$ cat src/rtl/overcurrent_monitor.sv
// Overcurrent monitor: two independent channels that each synchronize a raw comparator input,
// debounce it into a fault flag, gate the motor enable, and run a trip / cooldown / auto-retry
// sequence that escalates to a latched lockout cleared only by an operator pulse.
module overcurrent_monitor #(
  parameter int unsigned DEBOUNCE     = 1000,
  parameter int unsigned COOLDOWN     = 50_000_000,
  parameter int unsigned CLEAR_WINDOW = 100_000_000,
  parameter int unsigned MAX_RETRY    = 3,
  parameter int unsigned CW           = 27
) (
  input  logic       clock,
  input  logic       reset,
  input  logic       cur_a_raw,
  input  logic       cur_b_raw,
  input  logic       fault_clear,
  output logic       SensorA,
  output logic       SensorB,
  output logic       motor_en_a,
  output logic       motor_en_b,
  output logic       lockout_a,
  output logic       lockout_b,
  output logic [3:0] retry_cnt_a,
  output logic [3:0] retry_cnt_b
);

  typedef enum logic [1:0] {StRun = 2'd0, StCool = 2'd1, StLock = 2'd2} state_e;

  // Terminal counts, pre-truncated to the shared counter width.
  localparam logic [CW-1:0] DebLast  = CW'(DEBOUNCE - 1);
  localparam logic [CW-1:0] CoolLast = CW'(COOLDOWN - 1);
  localparam logic [CW-1:0] ClrLast  = CW'(CLEAR_WINDOW - 1);
  localparam logic [3:0]    RetryMax = 4'(MAX_RETRY);

  logic [1:0] raw;
  logic [1:0] sensor;
  logic [1:0] motor_en;
  logic [1:0] lockout;
  logic [3:0] retry_cnt [2];

  assign raw = {cur_b_raw, cur_a_raw};

  for (genvar c = 0; c < 2; c++) begin : g_ch
    logic          sync1_q, s_q;
    state_e        state_q, state_d;
    logic [CW-1:0] deb_q, deb_d;
    logic [CW-1:0] clr_q, clr_d;
    logic [CW-1:0] tmr_q, tmr_d;
    logic [3:0]    retry_q, retry_d, retry_inc;
    logic          sensor_q, sensor_d;
    logic          motor_en_q, motor_en_d;
    logic          lockout_q, lockout_d;

    // Two-flop synchronizer for the asynchronous comparator input.
    always_ff @(posedge clock) begin
      if (reset) begin
        sync1_q <= 1'b0;
        s_q     <= 1'b0;
      end else begin
        sync1_q <= raw[c];
        s_q     <= sync1_q;
      end
    end

    // State register and per-channel counters.
    always_ff @(posedge clock) begin
      if (reset) begin
        state_q <= StRun;
        deb_q   <= '0;
        clr_q   <= '0;
        tmr_q   <= '0;
        retry_q <= '0;
      end else begin
        state_q <= state_d;
        deb_q   <= deb_d;
        clr_q   <= clr_d;
        tmr_q   <= tmr_d;
        retry_q <= retry_d;
      end
    end

    // Next-state and counter update logic.
    always_comb begin
      state_d   = state_q;
      deb_d     = deb_q;
      clr_d     = clr_q;
      tmr_d     = tmr_q;
      retry_d   = retry_q;
      retry_inc = (retry_q == 4'hF) ? 4'hF : retry_q + 4'd1;
      unique case (state_q)
        StRun: begin
          if (s_q) begin
            clr_d = '0;
            if (deb_q == DebLast) begin
              // Trip: increments from the pre-clear value, so it beats the clear window.
              retry_d = retry_inc;
              deb_d   = '0;
              tmr_d   = '0;
              state_d = (retry_inc >= RetryMax) ? StLock : StCool;
            end else begin
              deb_d = deb_q + 1'b1;
            end
          end else begin
            deb_d = '0;
            if (clr_q == ClrLast) begin
              retry_d = '0;
            end else begin
              clr_d = clr_q + 1'b1;
            end
          end
        end
        StCool: begin
          if (fault_clear) begin
            // Operator clear wins over a coincident cooldown timeout.
            state_d = StRun;
            retry_d = '0;
            deb_d   = '0;
            clr_d   = '0;
          end else if (tmr_q == CoolLast) begin
            state_d = StRun;
            deb_d   = '0;
            clr_d   = '0;
          end else begin
            tmr_d = tmr_q + 1'b1;
          end
        end
        StLock: begin
          if (fault_clear) begin
            state_d = StRun;
            retry_d = '0;
            deb_d   = '0;
            clr_d   = '0;
          end
        end
        default: begin
          state_d = StRun;
        end
      endcase
    end

    // Output decode from the next state so the registered flags change on the transition edge.
    always_comb begin
      sensor_d   = (state_d != StRun);
      motor_en_d = (state_d == StRun);
      lockout_d  = (state_d == StLock);
    end

    // Output registers; all held low during reset so the enable rises one cycle after release.
    always_ff @(posedge clock) begin
      if (reset) begin
        sensor_q   <= 1'b0;
        motor_en_q <= 1'b0;
        lockout_q  <= 1'b0;
      end else begin
        sensor_q   <= sensor_d;
        motor_en_q <= motor_en_d;
        lockout_q  <= lockout_d;
      end
    end

    assign sensor[c]    = sensor_q;
    assign motor_en[c]  = motor_en_q;
    assign lockout[c]   = lockout_q;
    assign retry_cnt[c] = retry_q;
  end

  assign SensorA     = sensor[0];
  assign SensorB     = sensor[1];
  assign motor_en_a  = motor_en[0];
  assign motor_en_b  = motor_en[1];
  assign lockout_a   = lockout[0];
  assign lockout_b   = lockout[1];
  assign retry_cnt_a = retry_cnt[0];
  assign retry_cnt_b = retry_cnt[1];

endmodule

$ cat config.mk
export PLATFORM = ihp-sg13g2
export DESIGN_NAME = overcurrent_monitor
export DESIGN_NICKNAME = d
export VERILOG_FILES = /design/src/rtl/overcurrent_monitor.sv
export SDC_FILE = /design/constraint.sdc
export NUM_CORES = 1
export LEC_CHECK = 0
export BUFFER_PORTS_ARGS = -buffer_cell sg13g2_buf_4
export CORE_UTILIZATION = 65
export DETAILED_ROUTE_END_ITERATION = 7
export PLACE_DENSITY_LB_ADDON = 0.08
export SLEW_MARGIN = 20
export SYNTH_ARGS = -nofsm -noshare
export SYNTH_HDL_FRONTEND = slang
export SYNTH_SLANG_ARGS = --single-unit
export TNS_END_PERCENT = 1
$ cat constraint.sdc
create_clock -name clock -period 4.2 [get_ports clock]
set_input_delay 0.21 -clock clock [delete_from_list [all_inputs] [get_ports clock]]
set_output_delay 0.21 -clock clock [all_outputs]
set_load 0.01 [all_outputs]
==> results of run 1 <==
-- state kept, by name, summed over array words and instances, names as in the netlist --
signal	cells
g_ch.clr_q	54
g_ch.deb_q	54
g_ch.tmr_q	54
g_ch.state_q	4
retry_cnt_a	4
retry_cnt_b	4
g_ch.s_q	2
g_ch.sync1_q	2
SensorA	1
SensorB	1
motor_en_a	1
motor_en_b	1
-- through the flow --
step	instances	utilization, %	instance area [µm²]	setup WS (ps)
after CTS	1403	76.1	21400	1670
final	1403	76.1	21400	1630
after floorplan	1366	-	20000	2560
after detailed placement	1341	70.4	19800	1680
after global placement	1341	70.4	19800	1720
after global routing	1403	76.1	21400	1360
-- cells by family (layout without fill, tap and decap cells) --
group	after synthesis	after routing	synth area share (%)
and+or+nand+nor	586	586	29.6
AOI/OAI and AO/OA	155	155	7.79
muxes	6	6	0.582
buffers and inverters	151	188	6.28
xor gates and xnor gates	104	104	8.07
DFF	182	182	47.7
other	1	182	0.0388
-- power by group --
group,switching [µW],internal (µW)
Clock,550,1140
Sequential,4.01,2350
Combinational,47.1,15.9
-- routing by layer --
layer / GRT usage [%] / vias up / part of all wire (%)
Metal4: 0.244 / 0 / 2.7
Metal5: 0 / - / 0
Metal1: - / 4441 / -
Metal2: 24.7 / 3700 / 57
Metal3: 14.0 / 151 / 41
-- layout make-up --
| cell class | instances | area, µm² | share of cell area, % |
|---|---|---|---|
| Inverter | 52 | 283 | 1.32 |
| Clock inverter | 10 | 54.4 | 0.254 |
| Tie cell | 182 | 1320 | 6.17 |
| Multi-Input combinational cell | 851 | 8600 | 40.2 |
| Timing Repair Buffer | 77 | 717 | 3.35 |
| Sequential cell | 182 | 8920 | 41.7 |
| Clock buffer | 49 | 1500 | 7.03 |
-- timing repair --
| action | CTS | global route |
|---|---|---|
| gates resized for setup | 0 | 0 |
| hold buffers | 3 | 0 |
| endpoints found under the hold margin | 3 | 0 |
-- how the worst max path moves through the flow --
| stage | startpoint | to | depth (start not counted) |
|---|---|---|---|
| floorplan | g_ch[0].tmr_q[8] | g_ch[0].clr_q[24] | 10 |
| global placement | g_ch[1].tmr_q[2] | g_ch[1].clr_q[25] | 12 |
| detailed placement | g_ch[1].tmr_q[2] | g_ch[1].clr_q[25] | 12 |
| CTS | g_ch[0].tmr_q[8] | g_ch[0].deb_q[14] | 11 |
| global route | g_ch[1].tmr_q[2] | g_ch[1].clr_q[25] | 12 |
| finish | g_ch[1].tmr_q[2] | g_ch[1].clr_q[25] | 12 |
-- worst min-delay path, stage by stage --
cell	delay, ps
buf_4	80
a21oi_1	130
o21ai_1	60
a21oi_1	40
-- layout by cell type, fill, tap and decap left out, types with 13 or more instances in the layout --
master / netlist / layout
a21oi_1: 69 / 69
and2_1: 35 / 35
and3_1: 17 / 17
and4_1: 18 / 18
buf_1: 63 / 56
buf_16: 0 / 16
buf_4: 9 / 18
buf_8: 4 / 33
dfrbpq_1: 182 / 182
inv_1: 52 / 62
nand2_1: 68 / 68
nand2b_1: 14 / 14
nand3_1: 55 / 55
nand3b_1: 13 / 13
nand4_1: 50 / 50
nor2_1: 155 / 155
nor2b_1: 20 / 20
nor3_1: 49 / 49
nor4_1: 32 / 32
o21ai_1: 74 / 74
or2_1: 16 / 16
or3_1: 25 / 25
tiehi: 1 / 182
xnor2_1: 48 / 48
xor2_1: 56 / 56
==> impl_metrics.ini, run 1 <==
[floorplanning]
coreArea_um2 = 28100
rows = 44
design.die.area_um2 = 41900
die_x_um = 205
nWellTaps = 0
die_y_um = 205
start_util_pct = 66.5
num_io_pins = 19

[timing]
fin_crit_sh_pct = 61.2
period_minus_slack_ps = 2570
skew_ps = 6.19
slew_headroom_pct = 79.8
slew_viol_final = 0
setup_tns_ps = 0
drv_fanout = 1
setup_viol = 0
worst_slew_pin_slew_ps = 507
grt_setup_unrepaired = false
hold_viol = 0
clock.fmax_ghz = 0.389
finalHoldWorstSlack_ps = 190

[route]
dr_wl_metal3_mm = 11.8
routed_wl_mm = 29.0
drc = 0
drt-initial-drc-count = 402
route.antenna.remaining_nets = 0
dr.pass1.iters = 5
via_count = 8292
vias_per_cell = 5.91
wl_per_cell_um = 20.6
wl_metal4_um = 794
drt-metal2-wl_mm = 16.4

[clocking]
root_buffer = buf_8
postCtsSetupBuffers = 0
cts_htree_levels = 5
clock_sinks = 182
insertion_delay_ps = 370
cts.clk_slew.worst_paths_ps = 30
cts_buffers = 49
ctsLongestPathBuffers = 3
cts_tree = built

[power]
leakage_uw = 0.533
ir_drop_uv = 4250
power.total_uw = 4110
p_per_area_nw_per_um2 = 192

[global_route]
grt_pass1_vias = 8270
antenna_found_initial = 0
grt_pass1_wl_mm = 48.5
grt_overflow = 0
grt_max_degree = 17
grt_use_total_pct = 9.43

[critical_path]
crit_chain = and4_1 > and2_1 > nand4_1 > a221oi_1 > buf_1 > buf_1 > buf_1 > buf_1 > buf_1 > nand4_1 > xor2_1 > nor2_1
crit_path_max_incr_delay_ps = 500
slowest_stage = a221oi_1
r2r_start = g_ch[1].tmr_q[2]
critPathBufInv = 5
timing.rr.end = g_ch[1].clr_q[25]
crit_top_cell = buf_1
start_kind = register
crit_required_ps = 4450
arrival_ps = 2820
crit_fanout = 8
reg2regPathDepth = 12
setup.worst_path.class = reg -> reg
end_kind = register
worst-r2r-setup-slack_ps = 1630
critPathTopFamily = simple AND/OR/NAND/NOR gates

[logic_synthesis]
synth.avg_cell_area_um2 = 15.8
yosysWarnings = 1
synth_common_cells = dfrbpq_1 (182), nor2_1 (155), o21ai_1 (74), a21oi_1 (69), nand2_1 (68)
synth_cells = 1185
yosysUniqueCellTypes = 35
yosys_register_bits = 182
synth_top_area_share_pct = 47.7
syn_area_um2 = 18700
ys.flop_type = dfrbpq_1
synth_area_leaders = dfrbpq_1 (48%), nor2_1 (6.0%), xor2_1 (4.3%)
yosysSeqAreaShare_pct = 47.7
synth_largest_area_cell = dfrbpq_1
synth_most_common_cell = dfrbpq_1

[place]
gp_congestion = 0.467
dp_hpwl_mm = 21.2
port-buffer-count = 18

[min_path]
hold_start = fault_clear
hp-class = in -> reg
min_path_cells = 4
holdPathEnd = retry_cnt_b[2]

[run_status]
failed_checks = max-fanout violations
status = complete, but fails checks

[flow_run]
maxCapViolCount = 0

[cells_and_area]
syn_to_final_growth_pct = 14.4
antenna_cells = 0
fillers = 1218
fin_nets = 1400
drive_above_1_share_pct = 5.77
(Power assumes the default switching activity.)
==> inputs of run 2 (changes only) <==
- CORE_UTILIZATION: 65 -> 56
- clock period: 4.2 -> 2.3 ns (I/O delays scaled with it)
==> run 2 against run 1 <==
  * The flow still finishes with violations (max-fanout violations)
  * Largest power group unchanged
  * Register-to-register slack lost 1400 ps
  * Combinational power is 82% higher
  * Setup slack worse by 1400 ps
  * Worst hold slack gained 68 ps
  * Critical endpoint is now g_ch[1].clr_q[11]
  * Flip-flop and latch count unchanged
==> impl_metrics.ini, run 2 (same netlist as run 1, synthesis figures left out) <==
[power]
ir_drop_uv = 5930
p_per_area_nw_per_um2 = 348
power.total_uw = 7490
leakage_uw = 0.782

[critical_path]
slowest_stage = nand4_1
end_kind = register
crit_fanout = 8
crit_required_ps = 2550
setup.worst_path.class = reg -> reg
crit_path_max_incr_delay_ps = 270
critPathTopFamily = simple AND/OR/NAND/NOR gates
arrival_ps = 2300
crit_chain = and4_1 > and2_1 > nand4_1 > a221oi_1 > buf_2 > buf_1 > buf_1 > nand4_1 > xor2_1 > nor2_1
critPathBufInv = 3
start_kind = register

[timing]
fin_crit_sh_pct = 89.1
drv_fanout = 1
period_minus_slack_ps = 2050
slew_viol_final = 0
slew_headroom_pct = 77.2
hold_viol = 0
setup_tns_ps = 0
clock.fmax_ghz = 0.488
worst_slew_pin_slew_ps = 571
skew_ps = 5.37
setup_viol = 0
grt_setup_unrepaired = false
finalHoldWorstSlack_ps = 257

[global_route]
grt_use_total_pct = 8.17
grt_pass1_wl_mm = 47.8
grt_max_degree = 17
antenna_found_initial = 0
grt_overflow = 0
grt_pass1_vias = 8164

[clocking]
cts.clk_slew.worst_paths_ps = 30
cts_buffers = 49
cts_htree_levels = 5
postCtsSetupBuffers = 0
root_buffer = buf_8
cts_tree = built
postCtsHoldBufs = 4
insertion_delay_ps = 370
ctsLongestPathBuffers = 3
clock_sinks = 182
post_cts_resized = 0

[cells_and_area]
layout_common_cells = dfrbpq_1 (182), tiehi (182), nor2_1 (155)
antenna_cells = 0
fin_nets = 1413
layout_top_registers = g_ch.clr_q (54), g_ch.deb_q (54), g_ch.tmr_q (54)
drive_above_1_share_pct = 5.86
final_area_um2 = 21500
syn_to_final_growth_pct = 15.0

[route]
vias_per_cell = 5.77
route.antenna.remaining_nets = 0
dr_wl_metal3_mm = 12.3
drt-initial-drc-count = 335
drt-metal2-wl_mm = 15.6
wl_per_cell_um = 20.0
routed_wl_mm = 28.4
wl_metal4_um = 492
dr.pass1.iters = 4
via_count = 8168
drc = 0

[floorplanning]
die_x_um = 218
design.die.area_um2 = 47400
rows = 47
die_y_um = 218
nWellTaps = 0
start_util_pct = 57.7
num_io_pins = 19
coreArea_um2 = 32400

[flow_run]
maxCapViolCount = 0

[place]
gp_congestion = 0.477
place_area_um2 = 19900
port-buffer-count = 18
dp_hpwl_mm = 21.3

[min_path]
hp-class = reg -> reg

[run_status]
status = complete, but fails checks
failed_checks = max-fanout violations
==> run 2: metal layers <==
layer / global-route usage [%] / vias to the layer above / part of all wire, %
Metal1: - / 4456 / -
Metal2: 20.5 / 3604 / 55
Metal3: 12.9 / 106 / 43
Metal4: 0 / 2 / 1.7
Metal5: 0 / - / 0.053
==> run 2: final cells by class <==
type,count,area (µm²)
Clock buffer,49,1500
Clock inverter,10,54.4
Fill cell,1603,10900
Inverter,52,283
Multi-Input combinational cell,851,8600
Sequential cell,182,8920
Tie cell,182,1320
Timing Repair Buffer,90,824
==> run 2: power by group <==
group / internal [µW] / total [µW] / switching, µW
Clock: 2080 / 3070 / 990
Combinational: 30.3 / 115 / 84.8
Sequential: 4300 / 4310 / 7.74
Total: 6410 / 7490 / 1080
==> run 2: through the flow <==
step | cells | util [%] | worst slack, ps
2_1_floorplan | 1366 | - | 658
3_3_place_gp | 1353 | 61.4 | 314
3_5_place_dp | 1353 | 61.4 | 270
4_1_cts | 1416 | 66.4 | 248
5_1_grt | 1416 | 66.4 | 71.4
6_report | 1416 | 66.4 | 251
==> run 2: worst paths after layout <==
check / end / slack (ps) / startpoint / cells after the start
worst max-delay path: g_ch[1].clr_q[11] / 250 / g_ch[1].tmr_q[2] / 10
worst min-delay path: g_ch[1].s_q / 260 / g_ch[1].sync1_q / 1
worst max register to register: g_ch[1].clr_q[11] / 250 / g_ch[1].tmr_q[2] / 10
worst min register to register: g_ch[1].s_q / 260 / g_ch[1].sync1_q / 1
==> inputs of run 3 (changes only) <==
- ABC_AREA: default -> 1
- PLACE_DENSITY: default -> 0.82
- PLACE_DENSITY_LB_ADDON: 0.08 -> default
==> run 3 against run 2 <==
  * The run still ends with max-fanout violations unresolved
  * Cell count hardly changed
  * Final area decreased by 6.2%
  * Die area is 7.8% lower
  * Non-clock buffer count decreased by 36
  * Utilization up 1.9 points
  * Clock-buffer cell count stayed put
==> impl_metrics.ini, run 3 <==
[cells_and_area]
final_core_util_pct = 68.3
antenna_cells = 0
fin_nets = 1414
layout_commonest_cell = nor2_1
layout_top_registers = g_ch.clr_q (54), g_ch.deb_q (54), g_ch.tmr_q (54)
layout_common_cells = nor2_1 (202), dfrbpq_1 (182), tiehi (182)
syn_to_final_growth_pct = 18.9
fillers = 1380
final_cells = 1417
drive_above_1_share_pct = 9.74

[critical_path]
end_kind = register
crit_required_ps = 2550
crit_fanout = 5
start_kind = register
arrival_ps = 2300
setup.worst_path.class = reg -> reg

[timing]
period_minus_slack_ps = 2050
worst_slew_pin_slew_ps = 373
setup_viol = 0
grt_setup_unrepaired = true
finalHoldWorstSlack_ps = 120
drv_fanout = 1
skew_ps = 10.1
clock.fmax_ghz = 0.488
fin_crit_sh_pct = 89.2
slew_viol_final = 0
slew_headroom_pct = 85.1
hold_viol = 0

[power]
leakage_uw = 0.695
switching_share_pct = 14.4
seqPwrFrac_pct = 57.6
pwr-share-clk_pct = 40.9
p_per_area_nw_per_um2 = 371
p_int_uw = 6400
ir_drop_uv = 6120
power_frac_comb_pct = 1.5
switchingPower_uw = 1080

[floorplanning]
coreArea_um2 = 29600
start_util_pct = 57.4
design.die.area_um2 = 43700
num_io_pins = 19
die_y_um = 209
nWellTaps = 0
rows = 45
die_x_um = 209

[flow_run]
maxCapViolCount = 0

[route]
dr.pass1.iters = 5
vias_per_cell = 5.46
drc = 0
route.antenna.remaining_nets = 0
drt-initial-drc-count = 437
routed_wl_mm = 25.3
via_count = 7736
wl_per_cell_um = 17.9

[run_status]
failed_checks = max-fanout violations
status = complete, but fails checks

[logic_synthesis]
synth_most_common_cell = nor2_1
yosysUniqueCellTypes = 34
synth.avg_cell_area_um2 = 14.8
synth_area_leaders = dfrbpq_1 (53%), nor2_1 (8.7%), nor3_1 (7.5%)
synth_cells = 1148
synth_common_cells = nor2_1 (203), dfrbpq_1 (182), inv_1 (164), nor3_1 (141), nand2_1 (90)
synth_top_area_share_pct = 52.5
syn_area_um2 = 17000
yosys_register_bits = 182
yosysSeqAreaShare_pct = 52.5
ys.flop_type = dfrbpq_1
synth_largest_area_cell = dfrbpq_1
yosysWarnings = 1

[min_path]
hp-class = in -> reg

[clocking]
cts_tree = built
cts.clk_slew.worst_paths_ps = 30
postCtsSetupBuffers = 0
cts_htree_levels = 5
insertion_delay_ps = 380
clock_sinks = 182
ctsLongestPathBuffers = 3
root_buffer = buf_8
cts_buffers = 49

[global_route]
antenna_found_initial = 0
grt_pass1_vias = 7771
grt_pass1_wl_mm = 43.3
grt_max_degree = 17
grt_overflow = 0
grt_use_total_pct = 7.97

[place]
dp.cells = 1355
dp_hpwl_mm = 19.2
port-buffer-count = 18
gp_congestion = 0.470
==> run 3: path summary, 6_finish.rpt <==
check                   startpoint           endpoint  slack, ps  cells after the start
setup reg to reg  g_ch[0].tmr_q[0]  g_ch[0].clr_q[15]        250                     19
hold / removal         fault_clear   g_ch[0].tmr_q[0]        120                      4
setup / recovery  g_ch[0].tmr_q[0]  g_ch[0].clr_q[15]        250                     19
hold reg to reg    g_ch[1].sync1_q        g_ch[1].s_q        250                      1
==> run 3: layer usage <==
metal   up-vias  global-route usage, %  wire, µm
Metal4        0                      0       543
Metal3      134                   12.1     10700
Metal1     4257                      -         -
Metal5        -                      0         0
Metal2     3345                   20.7     14100
==> run 3: layout make-up <==
class                      instances  area (µm²)  area share [%]
clock buffer                      49        1500            7.45
clock inverter                    10        54.4           0.270
inverter                         175         987            4.89
multi-input combinational        765        6840            33.9
sequential                       182        8920            44.2
tie                              182        1320            6.54
timing repair buffer              54         555            2.75
==> run 3: through the flow <==
step                setup TNS, ps  power (µW)  cell area (µm²)  setup slack (ps)
floorplan                       0        4420            18300               586
global placement                0        4450            18600               271
detailed placement              0        4450            18600               194
CTS                             0        7510            20200               161
global route                -45.8        7670            20200             -41.6
finish                          0        7480            20200               249
==> run 3: cells by family (layout without fill, tap and decap cells) <==
group / count (synthesis) / in the layout / synth area share, %
and+or+nand+nor: 640 / 640 / 32.9
AOI/OAI and AO/OA: 119 / 119 / 6.88
buffers and inverters: 200 / 288 / 7.10
other: 1 / 182 / 0.0428
xor gates and xnor gates: 6 / 6 / 0.513
DFF: 182 / 182 / 52.5
==> run 3: timing repair <==
item                                    4_1_cts  5_1_grt
resized for setup                             0        1
endpoints found under the setup margin        0        3
hold buffers                                  3        0
hold endpoints to repair                      3        0
==> run 3: worst max-delay path, cell delays in order, from the launching register on <==
cell,delay [ps]
dfrbpq_1,210
nand2_1,70
nor2_2,70
nand2_2,70
nor2b_2,70
nand3_1,160
nor2b_1,90
a21oi_1,110
nand2_2,90
nand2_2,110
nor2_2,140
inv_8,50
nor2_1,110
nand2_1,90
inv_1,80
nand2_2,60
nor2_1,130
and2_1,140
nor2_1,40
nor2_1,60
==> run 3: power by group through the flow <==
| stage | registers (µW) | logic, µW | clock network, µW |
|---|---|---|---|
| floorplan | 4340 | 75.8 | 0 |
| global placement | 4340 | 104 | 0 |
| detailed placement | 4340 | 105 | 0 |
| CTS | 4300 | 109 | 3100 |
| global route | 4300 | 133 | 3230 |
| finish | 4310 | 114 | 3060 |
